**src/rtl/led_fade_driver.sv**
```systemverilog
// Per-LED PWM fade stage: turns on/off requests into linear ramps and drives the board pins.
// Optional build macro LED_GAMMA_EN squares the duty before the PWM compare.
`timescale 1ns/1ps
module led_fade_driver #(
  parameter int N_LED        = 4,
  parameter int PWM_BITS     = 8,
  parameter int STEP_PERIODS = 24,
  parameter bit ACTIVE_LOW   = 1'b1
) (
  input  logic             clk,
  input  logic             rst_n,
  input  logic [N_LED-1:0] led_in,
  output logic [N_LED-1:0] led_out,
  output logic             busy
);

  localparam logic [PWM_BITS-1:0] PWM_MAX = '1;
  localparam int STEP_W = (STEP_PERIODS > 1) ? $clog2(STEP_PERIODS) : 1;
  localparam logic [STEP_W-1:0] STEP_LAST = STEP_W'(STEP_PERIODS - 1);
`ifdef LED_GAMMA_EN
  localparam int SQ_W = 2 * PWM_BITS;
`endif

  typedef enum logic [1:0] {
    ST_OFF,
    ST_RISE,
    ST_ON,
    ST_FALL
  } fade_state_e;

  logic [PWM_BITS-1:0] r_pwm_cnt;
  logic [STEP_W-1:0]   r_step_cnt;
  logic                w_pwm_wrap;
  logic                w_step_tick;

  fade_state_e         r_state     [N_LED];
  fade_state_e         w_state_nxt [N_LED];
  logic [PWM_BITS-1:0] r_duty      [N_LED];
  logic [PWM_BITS-1:0] w_duty_nxt  [N_LED];
  logic [PWM_BITS-1:0] w_eff_duty  [N_LED];
`ifdef LED_GAMMA_EN
  logic [SQ_W-1:0]     w_duty_sq   [N_LED];
`endif

  logic [N_LED-1:0]    w_lit;
  logic [N_LED-1:0]    w_fading;
  logic [N_LED-1:0]    r_led_out;
  logic                r_busy;

  assign w_pwm_wrap  = (r_pwm_cnt == PWM_MAX);
  assign w_step_tick = w_pwm_wrap && (r_step_cnt == STEP_LAST);

  // NOTE: sequential state uses non-blocking assignments so every flop samples pre-edge values.
  always_ff @(posedge clk or negedge rst_n) begin
    if (!rst_n) begin
      r_pwm_cnt  <= '0;
      r_step_cnt <= '0;
    end else begin
      r_pwm_cnt <= r_pwm_cnt + PWM_BITS'(1);
      if (w_step_tick) begin
        r_step_cnt <= '0;
      end else if (w_pwm_wrap) begin
        r_step_cnt <= r_step_cnt + STEP_W'(1);
      end
    end
  end

  // NOTE: hold-value defaults come first so every path assigns both outputs and no latch forms.
  always_comb begin : fsm_next
    for (int i = 0; i < N_LED; i++) begin
      w_state_nxt[i] = r_state[i];
      w_duty_nxt[i]  = r_duty[i];
      unique case (r_state[i])
        ST_OFF: begin
          if (led_in[i]) w_state_nxt[i] = ST_RISE;
        end
        ST_RISE: begin
          // A reversal outranks a coincident step: duty is frozen on that clock.
          if (!led_in[i]) begin
            w_state_nxt[i] = ST_FALL;
          end else if (w_step_tick) begin
            if (r_duty[i] == PWM_MAX) w_state_nxt[i] = ST_ON;
            else                      w_duty_nxt[i]  = r_duty[i] + PWM_BITS'(1);
          end
        end
        ST_ON: begin
          if (!led_in[i]) w_state_nxt[i] = ST_FALL;
        end
        ST_FALL: begin
          if (led_in[i]) begin
            w_state_nxt[i] = ST_RISE;
          end else if (w_step_tick) begin
            if (r_duty[i] == '0) w_state_nxt[i] = ST_OFF;
            else                 w_duty_nxt[i]  = r_duty[i] - PWM_BITS'(1);
          end
        end
      endcase
    end
  end

  // NOTE: the per-channel arrays are a handful of flops, not a RAM, so they take the async reset.
  always_ff @(posedge clk or negedge rst_n) begin
    if (!rst_n) begin
      for (int i = 0; i < N_LED; i++) begin
        r_state[i] <= ST_OFF;
        r_duty[i]  <= '0;
      end
    end else begin
      for (int i = 0; i < N_LED; i++) begin
        r_state[i] <= w_state_nxt[i];
        r_duty[i]  <= w_duty_nxt[i];
      end
    end
  end

  always_comb begin : eff_duty_calc
    for (int i = 0; i < N_LED; i++) begin
`ifdef LED_GAMMA_EN
      w_duty_sq[i]  = SQ_W'(r_duty[i]) * SQ_W'(r_duty[i]);
      w_eff_duty[i] = w_duty_sq[i][SQ_W-1:PWM_BITS];
`else
      w_eff_duty[i] = r_duty[i];
`endif
    end
  end

  // ON drives a solid level; only the ramp states are modulated.
  always_comb begin : lit_calc
    for (int i = 0; i < N_LED; i++) begin
      w_fading[i] = (r_state[i] == ST_RISE) || (r_state[i] == ST_FALL);
      unique case (r_state[i])
        ST_OFF:  w_lit[i] = 1'b0;
        ST_ON:   w_lit[i] = 1'b1;
        default: w_lit[i] = (r_pwm_cnt < w_eff_duty[i]);
      endcase
    end
  end

  always_ff @(posedge clk or negedge rst_n) begin
    if (!rst_n) begin
      r_led_out <= {N_LED{ACTIVE_LOW}};
      r_busy    <= 1'b0;
    end else begin
      r_led_out <= w_lit ^ {N_LED{ACTIVE_LOW}};
      r_busy    <= |w_fading;
    end
  end

  assign led_out = r_led_out;
  assign busy    = r_busy;

endmodule

```
**config.mk**
```make
export PLATFORM = asap7
export DESIGN_NAME = led_fade_driver
export DESIGN_NICKNAME = d
export VERILOG_FILES = /design/src/rtl/led_fade_driver.sv
export SDC_FILE = /design/constraint.sdc
export NUM_CORES = 1
export LEC_CHECK = 0
export BUFFER_PORTS_ARGS = -buffer_cell BUFx3_ASAP7_75t_R
export CAP_MARGIN = 20
export CORE_MARGIN = 2
export CORE_UTILIZATION = 55
export CORNER = BC
export DETAILED_ROUTE_END_ITERATION = 12
export GPL_TIMING_DRIVEN = 0
export MAX_ROUTING_LAYER = M5
export PLACE_DENSITY = 0.82
export SETUP_SLACK_MARGIN = 15.0
export SYNTH_ARGS = -nofsm -noshare
export SYNTH_HDL_FRONTEND = slang
export SYNTH_SLANG_ARGS = --single-unit
```
**constraint.sdc**
```tcl
# times in ps, capacitances in fF
create_clock -name clk -period 310 [get_ports clk]
set_input_delay 31 -clock clk [delete_from_list [all_inputs] [get_ports clk]]
set_output_delay 31 -clock clk [all_outputs]
set_load 0.5 [all_outputs]
```
==> flow_summary_export.csv, run 1 <==
group,metric,value,unit
synth,synthArstFlopShare,100,%
worst_setup_path,path_cells,"OR2x2, BUFx2, INVx1, FAx1, AND5x1, INVx1, OR4x1, AO21x1, XOR2x2",
synth,synth_area,62.0,sq um
pwr,leakage,37.2,nW
sta,final.setup.worst_slack,26.0,ps
run,drv_cap,0,
die,design.core.area,108,sq um
sta,slew_headroom,57.5,%
worst_setup_path,r2r-end,"r_duty[6]",
cells_and_area,drive_above_1_share,27.8,%
detailed_routing,wl_per_cell,1.88,um
clock_tree,clk_path_buf_depth,2,
detailed_routing,viasPerCell,7.27,
clock_tree,postCtsSetupRepairBufs,0,
global_routing,grt_max_degree,59,
cells_and_area,final_nets,549,
worst_setup_path,critPathLaunchType,"flip-flop",
cells_and_area,n_antenna_cell,0,
run_status,outcome,"finished, final reports clean",
sta,timing.hold.ws,3.38,ps
sta,finalSetupViolCount,0,
die,io_pins,11,
sta,drv_slew,0,
die,die-width,14.6,um
die,die_area,214,sq um
pwr,irDropWorstVdd,8680,uV
synth,synth_cell_types,36,
global_routing,track_usage,8.82,%
worst_setup_path,r2r-start,"r_state[0]",
worst_setup_path,slowest_stage,"DFFASRHQNx1",
worst_hold_path,holdPathEnd,"r_state[1]",
placed_design,pre_cts_ws,34.9,ps
synth,dominantRegCellSynth,"DFFASRHQNx1",
worst_setup_path,cp_slowest_stage_delay,61,ps
clock_tree,h-tree-depth,3,
cells_and_area,layout_commonest_cell,"INVx1",
sta,hold_violations,0,
clock_tree,cts_tree,"built",
sta,worst_pin_slew,136,ps
detailed_routing,drc_errors,0,
worst_setup_path,crit_family,"simple AND/OR/NAND/NOR gates",
worst_setup_path,critPathRequiredTime,342,ps
sta,rsz0062_at_grt,"no",
worst_setup_path,r2r_cells,9,
worst_setup_path,r2r_slack,26,ps
synth,seq_area_frac_synth,35.4,%
worst_setup_path,critPathBufInv,3,
clock_tree,insertion_delay,46,ps
sta,tns,0,ps
clock_tree,cts.root.buffer_cell,"BUFx2",
cells_and_area,fillers,578,
clock_tree,cts_hold_buf,0,
placed_design,gp_congestion,0.609,
synth,yosys_register_bits,58,
sta,fin_skew,3.70,ps
clock_tree,path_clk_slew,22,ps
die,row_count,38,
clock_tree,cts_resized,0,
pwr,finalPower,1.31,mW
synth,syn_inst,462,
worst_setup_path,cp_common_cell,"INVx1",
sta,max_freq,3520,MHz
cells_and_area,final_cell_mix,"INVx1, DFFASRHQNx1, TIEHIx1",
global_routing,grt_pass1_wl,1.94,mm
cells_and_area,layout.cells.non_filler,620,
global_routing,grt_pass1_vias,4128,
worst_hold_path,holdCritPathClass,"input pin to flip-flop",
die,die_h,14.6,um
cells_and_area,area_growth,11.8,%
detailed_routing,drt-pass1-iter-count,4,
detailed_routing,wl,1.17,mm
detailed_routing,ant_nets,0,
sta,fin_crit,284,ps
sta,period_share,91.6,%
synth,yosys_warnings,1,
placed_design,dpl.hpwl,838,um
pwr,p_per_area,18900,mW/mm^2
clock_tree,cts_sinks,58,
placed_design,dpl.cell_count,604,
die,start_util,57.4,%
detailed_routing,via_count,4506,
placed_design,port_buffers,9,
detailed_routing,first_iter_violations,82,
synth,syn_avg_cell_area,0.134,sq um
worst_hold_path,worstHoldStart,"led_in[3]",
clock_tree,cts_buffers,9,
worst_setup_path,arrival,316,ps
worst_setup_path,critPathMaxFanout,10,
worst_setup_path,critPathKind,"flip-flop to flip-flop",
worst_setup_path,crit_path_end_kind,"flip-flop",
global_routing,grt-ovfl-total,0,
worst_hold_path,hold_depth,3,
-- metal layers --
| metal | routed length [um] | vias to the layer above | GRT usage, % |
|---|---|---|---|
| M5 | 21 | 0 | 1.68 |
| M2 | 411 | 2492 | 15.1 |
| M4 | 111 | 29 | 2.08 |
| M6 | 0 | 0 | - |
| M7 | 0 | - | - |
| M3 | 620 | 274 | 14.1 |
| M1 | - | 1711 | - |
-- tightest hold or removal path, stage by stage --
cell and delay, ps:
BUFx3 13, AO21x1 13, AOI21x1 6
-- kinds of logic (layout without fill, tap and decap cells) --
kind of cell	Yosys count	in the layout	share of synthesized area (%)
XOR/XNOR	40	40	10.6
AO/OA/AOI/OAI	101	101	18.5
AND/OR/NAND/NOR	153	153	24.0
flip-flops	58	58	35.4
other	1	58	0.0705
buffers and inverters	99	124	8.86
adder cells (fa/ha/maj)	10	10	2.59
-- report_power, final --
group          internal [mW]  leakage (nW)  switching (mW)
clock network          0.136          1.42           0.103
logic                  0.287          29.1           0.359
registers              0.351          6.74          0.0759
-- final cells by class --
cell class	count	area, sq um	area share (%)
clock buffers	16	1.84	2.65
inverters	66	2.89	4.16
flip-flops and latches	58	22.0	31.7
repair buffers	9	0.787	1.13
plain buffers	33	2.61	3.76
well taps	76	2.22	3.19
multi-input cells	304	34.5	49.7
tie cells	58	2.54	3.66
-- flip-flops by register name (all words and copies together) (netlist names) --
signal,cells
r_step_cnt,5
r_pwm_cnt,8
r_state,8
r_duty,32
busy,1
led_out,4
-- metrics by stage --
step | instance area, sq um | utilization, %
after floorplan | 64.5 | -
after global placement | 67.5 | 62.5
after detailed placement | 67.5 | 62.5
after CTS | 69.4 | 64.2
after global routing | 69.4 | 64.2
final | 69.4 | 64.2
-- synth_stat cells (10+ instances only) --
cell type	instances	area, sq um
INVx1	66	2.89
DFFASRHQNx1	58	22.0
AO21x1	34	2.97
OR4x1	34	3.47
BUFx2	27	1.97
NAND2x1	25	2.19
XNOR2x2	24	3.85
OA21x2	19	1.94
OR3x1	17	1.49
AND4x1	14	1.43
OR5x1	14	1.63
OR2x2	13	1.14
AND5x1	10	1.17
AOI21x1	10	1.17
NOR2x1	10	0.875
OA211x2	10	1.17
-- worst max path at each step --
| stage | from | to | slack [ps] | depth (start not counted) |
|---|---|---|---|---|
| after floorplan | r_state[0] | r_duty[6] | 52 | 9 |
| after global placement | r_state[0] | r_duty[6] | 37 | 9 |
| after detailed placement | r_state[0] | r_duty[6] | 35 | 9 |
| after CTS | r_state[0] | r_duty[6] | 31 | 9 |
| after global routing | r_state[0] | r_duty[6] | 19 | 9 |
| final | r_state[0] | r_duty[6] | 26 | 9 |
Power figures use the tool's default switching activity.
==> inputs of run 2 (changes only) <==
==> constraint.sdc (replaced) <==
# times in ps, capacitances in fF
create_clock -name clk -period 310 [get_ports clk]
set_input_delay 15.5 -clock clk [delete_from_list [all_inputs] [get_ports clk]]
set_output_delay 15.5 -clock clk [all_outputs]
set_load 0.5 [all_outputs]
==> run 2 against run 1 <==
  * Maximum frequency hardly changed
  * Routed wire length is 1.5% higher
  * Total power is 0.34% higher
  * Clock skew hardly changed
  * Critical path type unchanged
  * Largest cell class unchanged
==> flow_summary_export.csv, run 2 (synthesis results as in run 1) <==
group,metric,value,unit
run_status,outcome,"finished, final reports clean",
die,die-width,14.6,um
die,die_area,214,sq um
sta,worst_pin_slew,138,ps
die,start_util,57.4,%
pwr,internal_power,0.776,mW
global_routing,grt_pass1_vias,4153,
pwr,combPwrFrac,49.3,%
sta,drv_slew,0,
sta,tns,0,ps
worst_setup_path,cp_slowest_stage_delay,61,ps
sta,period_share,91.6,%
sta,hold_violations,0,
worst_hold_path,hold_depth,4,
clock_tree,cts_tree,"built",
cells_and_area,final_cell_mix,"INVx1, DFFASRHQNx1, TIEHIx1",
pwr,irDropWorstVdd,8670,uV
clock_tree,cts.root.buffer_cell,"BUFx2",
detailed_routing,ant_nets,0,
worst_setup_path,arrival,316,ps
cells_and_area,n_antenna_cell,0,
worst_setup_path,path_cells,"OR2x2, BUFx2, INVx1, FAx1, AND5x1, INVx1, OR4x1, AO21x1, XOR2x2",
die,row_count,38,
die,design.core.area,108,sq um
cells_and_area,final_nets,559,
pwr,switching_share,41.0,%
worst_setup_path,r2r_cells,9,
placed_design,port_buffers,9,
die,die_h,14.6,um
placed_design,gp_congestion,0.609,
worst_setup_path,critPathBufInv,3,
cells_and_area,drive_above_1_share,29.1,%
worst_setup_path,critPathMaxFanout,10,
detailed_routing,wl,1.18,mm
cells_and_area,area_growth,13.0,%
worst_setup_path,slowest_stage,"DFFASRHQNx1",
pwr,p_per_area,18800,mW/mm^2
worst_setup_path,crit_family,"simple AND/OR/NAND/NOR gates",
clock_tree,clk_path_buf_depth,2,
clock_tree,postCtsSetupRepairBufs,0,
worst_setup_path,critPathLaunchType,"flip-flop",
run,drv_cap,0,
detailed_routing,wl_per_cell,1.88,um
pwr,p_switching,0.540,mW
pwr,finalPower,1.32,mW
global_routing,grt_max_degree,59,
clock_tree,h-tree-depth,3,
global_routing,grt-ovfl-total,0,
pwr,pwr-share-clk,18.2,%
cells_and_area,regMostFlops,"r_duty",
worst_hold_path,holdCritPathClass,"input pin to flip-flop",
worst_setup_path,critPathKind,"flip-flop to flip-flop",
detailed_routing,first_iter_violations,97,
cells_and_area,largest_reg_flops,32,
clock_tree,insertion_delay,46,ps
pwr,seqPwrFrac,32.5,%
clock_tree,cts_resized,0,
worst_setup_path,crit_path_end_kind,"flip-flop",
cells_and_area,layout_commonest_cell,"INVx1",
pwr,leakage,37.7,nW
sta,fin_skew,3.66,ps
worst_setup_path,critPathRequiredTime,342,ps
global_routing,grt_pass1_wl,1.96,mm
sta,rsz0062_at_grt,"no",
detailed_routing,m3_length,630,um
sta,finalSetupViolCount,0,
clock_tree,path_clk_slew,23,ps
placed_design,dpl.hpwl,838,um
worst_setup_path,cp.depth,9,
worst_setup_path,cp_common_cell,"INVx1",
detailed_routing,wl_m2,422,um
cells_and_area,reg.largest.list,"r_duty: 32 flops, r_pwm_cnt: 8 flops, r_state: 8 flops",
sta,max_freq,3520,MHz
sta,slew_headroom,56.9,%
detailed_routing,drt-pass1-iter-count,3,
die,io_pins,11,
detailed_routing,viasPerCell,7.33,
clock_tree,cts_buffers,9,
clock_tree,cts_sinks,58,
detailed_routing,drc_errors,0,
detailed_routing,wl_m4,109,um
sta,fin_crit,284,ps
detailed_routing,via_count,4618,
global_routing,track_usage,8.88,%
==> run 2: tightest hold or removal path, stage by stage <==
cell and delay (ps):
BUFx2 10, BUFx2 18, AO21x1 15, AOI21x1 7
==> run 2: path summary, 6_finish.rpt <==
check / from / end / slack, ps
hold / removal: led_in[0] / r_state[7] / 5
setup / recovery: r_state[0] / r_duty[6] / 26
setup reg to reg: r_state[0] / r_duty[6] / 26
min in group asynchronous: rst_n / r_duty[31] / 11
hold reg to reg: r_pwm_cnt[0] / r_pwm_cnt[0] / 30
max in group asynchronous: rst_n / led_out[2] / 238
==> run 2: repair_timing <==
action | in CTS | in global routing
endpoints found under the hold margin | 61 | 3
setup endpoints to repair | 0 | 0
hold buffers | 8 | 2
==> run 2: cell type report <==
cell class | count | area, sq um
tap | 76 | 2.22
clock buffer | 16 | 1.84
sequential | 58 | 22.0
buffer | 33 | 2.61
tie | 58 | 2.54
multi-input combinational | 304 | 34.5
timing repair buffer | 19 | 1.52
fill | 572 | 37.9
inverter | 66 | 2.89
==> run 2: metal layers <==
layer | up-vias | track usage (%) | part of all wire [%]
M6 | 0 | - | 0
M2 | 2596 | 15.2 | 36
M7 | - | - | 0
M5 | 0 | 1.66 | 1.7
M3 | 269 | 14.2 | 53
M1 | 1731 | - | -
M4 | 22 | 2.10 | 9.2
==> run 2: power by group through the flow <==
stage	clock network [mW]	registers, mW	logic [mW]
after global placement	0	0.433	0.630
after CTS	0.241	0.426	0.644
after detailed placement	0	0.434	0.639
after floorplan	0	0.422	0.568
after global routing	0.251	0.432	0.675
final	0.240	0.427	0.649
==> run 2: metrics by stage <==
stage	area [sq um]	worst slack, ps	hold slack, ps	instances	utilization, %
detailed placement	67.5	34.9	30.3	604	62.5
floorplan	64.5	51.8	-10.3	519	-
global route	70.1	19.4	3.27	630	64.9
finish	70.1	26.2	5.18	630	64.9
global placement	67.5	37.2	30.0	604	62.5
CTS	70.0	30.6	0.229	628	64.8
==> inputs of run 3 (changes only) <==
Settings changed: SETUP_SLACK_MARGIN 15.0 to 50.0.
==> run 3 against run 2 <==
  * Critical path depth shrank 1
  * Combinational power grew 3.2%
  * Flip-flop and latch count is the same
  * Via count grew 1.8%
  * First-iteration DRC count shrank 1.0%
  * Clock power is essentially flat
  * Maximum frequency grew 9.1%
  * Setup slack gained 24 ps
  * Clock skew grew 0.37 ps
  * Routed wire length grew 1.6%
  * Non-clock buffer count grew 17
  * Core utilization grew 1.6 points
==> flow_summary_export.csv, run 3 (synthesis results as in run 1) <==
group,metric,value,unit
pwr,irDropWorstVdd,8820,uV
worst_setup_path,cp_slowest_stage_delay,49,ps
sta,worst_pin_slew,140,ps
worst_hold_path,holdCritPathClass,"input pin to flip-flop",
worst_setup_path,slowest_stage,"DFFASRHQNx1",
clock_tree,cts_buffers,9,
detailed_routing,wl_per_cell,1.86,um
worst_setup_path,critPathMaxFanout,10,
worst_hold_path,holdPathEnd,"r_state[7]",
detailed_routing,wl,1.20,mm
pwr,combPwrFrac,50.3,%
die,row_count,38,
die,die-width,14.6,um
die,design.core.area,108,sq um
clock_tree,h-tree-depth,3,
worst_setup_path,r2r_cells,8,
cells_and_area,area_growth,15.9,%
worst_hold_path,worstHoldStart,"led_in[0]",
sta,hold_violations,0,
run_status,outcome,"finished, final reports clean",
worst_setup_path,crit_path_end_kind,"flip-flop",
detailed_routing,viasPerCell,7.27,
clock_tree,path_clk_slew,23,ps
worst_setup_path,crit_family,"simple AND/OR/NAND/NOR gates",
global_routing,grt-ovfl-total,0,
clock_tree,clk_path_buf_depth,2,
pwr,pwr-share-clk,18.0,%
cells_and_area,reg.largest.list,"r_duty: 32 flops, r_pwm_cnt: 8 flops, r_state: 8 flops",
cells_and_area,n_antenna_cell,0,
run,drv_cap,0,
detailed_routing,wl_m4,125,um
global_routing,grt_pass1_vias,4154,
cells_and_area,utilization,66.5,%
sta,period_share,84.0,%
worst_setup_path,path_cells,"BUFx6f, OR5x1, OR2x2, OR2x6, BUFx6f, OR5x1, AO21x1, XOR2x2",
pwr,internal_power,0.785,mW
die,start_util,57.4,%
clock_tree,insertion_delay,47,ps
sta,fin_crit,260,ps
global_routing,track_usage,8.91,%
sta,fin_skew,4.03,ps
sta,tns,0,ps
pwr,switching_share,41.0,%
die,die_h,14.6,um
die,io_pins,11,
worst_setup_path,arrival,293,ps
sta,max_freq,3840,MHz
sta,timing.hold.ws,5.11,ps
detailed_routing,first_iter_violations,96,
clock_tree,cts_sinks,58,
pwr,leakage,40.2,nW
detailed_routing,drc_errors,0,
worst_setup_path,critPathLaunchType,"flip-flop",
pwr,seqPwrFrac,31.7,%
cells_and_area,final_area,71.9,sq um
clock_tree,cts_tree,"built",
cells_and_area,layout.cells.non_filler,647,
sta,slew_headroom,56.3,%
placed_design,port_buffers,9,
cells_and_area,final_cell_mix,"INVx1, DFFASRHQNx1, TIEHIx1",
worst_setup_path,critPathRequiredTime,342,ps
detailed_routing,m3_length,644,um
placed_design,place_area,67.5,sq um
sta,finalSetupViolCount,0,
pwr,finalPower,1.33,mW
placed_design,dpl.hpwl,838,um
global_routing,grt_pass1_wl,1.96,mm
sta,final.setup.worst_slack,49.7,ps
detailed_routing,wl_m2,410,um
placed_design,gp_congestion,0.609,
sta,rsz0062_at_grt,"yes",
pwr,p_switching,0.546,mW
placed_design,pre_cts_ws,34.9,ps
detailed_routing,via_count,4702,
placed_design,dpl.cell_count,604,
pwr,p_per_area,18500,mW/mm^2
cells_and_area,layout_commonest_cell,"INVx1",
global_routing,grt_max_degree,59,
die,die_area,214,sq um
detailed_routing,highest_layer,"M5",
cells_and_area,regMostFlops,"r_duty",
cells_and_area,drive_above_1_share,31.7,%
detailed_routing,ant_nets,0,
clock_tree,cts.root.buffer_cell,"BUFx2",
detailed_routing,drt-pass1-iter-count,4,
worst_setup_path,critPathBufInv,2,
worst_setup_path,r2r-end,"r_duty[5]",
worst_setup_path,critPathKind,"flip-flop to flip-flop",
worst_setup_path,r2r-start,"r_pwm_cnt[0]",
worst_setup_path,r2r_slack,50,ps
cells_and_area,largest_reg_flops,32,
worst_hold_path,hold_depth,4,
sta,drv_slew,0,
cells_and_area,final_nets,576,
[run 3: cell types whose count changed in the layout (fill, tap and decap cells not counted)]
| cell | previous run | this run |
|---|---|---|
| OR2x6 | 0 | 1 |
| OR2x2 | 13 | 12 |
| INVx2 | 0 | 2 |
| BUFx4f | 0 | 1 |
| INVx3 | 0 | 1 |
| BUFx3 | 13 | 27 |
| INVx1 | 66 | 63 |
| BUFx6f | 2 | 4 |
[run 3: cell type report]
class / instances / area (sq um)
fillers: 561 / 36.2
plain buffers: 33 / 2.76
clock buffers: 16 / 1.84
flip-flops and latches: 58 / 22.0
tie cells: 58 / 2.54
repair buffers: 36 / 3.00
multi-input cells: 304 / 34.6
inverters: 66 / 2.95
well taps: 76 / 2.22
[run 3: layer usage]
metal  up-vias  global-route usage, %
M5           0                   1.66
M3         319                   14.2
M6           0                      -
M4          27                   2.03
M2        2591                   15.4
M7           -                      -
M1        1765                      -
[run 3: how the worst max path moves through the flow]
| stage | startpoint | endpoint | depth (start not counted) |
|---|---|---|---|
| detailed placement | r_state[0] | r_duty[6] | 9 |
| global route | r_pwm_cnt[0] | r_duty[6] | 8 |
| global placement | r_state[0] | r_duty[6] | 9 |
| floorplan | r_state[0] | r_duty[6] | 9 |
| finish | r_pwm_cnt[0] | r_duty[5] | 8 |
| CTS | r_state[1] | r_duty[6] | 9 |
[run 3: worst min-delay path: stages]
cell     delay, ps
BUFx2           10
BUFx2           18
AO21x1          15
AOI21x1          7
[run 3: repair_timing]
item	CTS	global route
endpoints found under the setup margin	9	10
hold endpoints to repair	61	3
hold buffers	8	2
pin swaps	5	6
gates resized for setup	7	2
setup buffers	3	14
[run 3: power by group through the flow]
stage	combinational, mW	sequential, mW	clock [mW]
finish	0.670	0.422	0.240
global route	0.696	0.427	0.251
CTS	0.655	0.422	0.241
detailed placement	0.639	0.434	0
global placement	0.630	0.433	0
floorplan	0.568	0.422	0
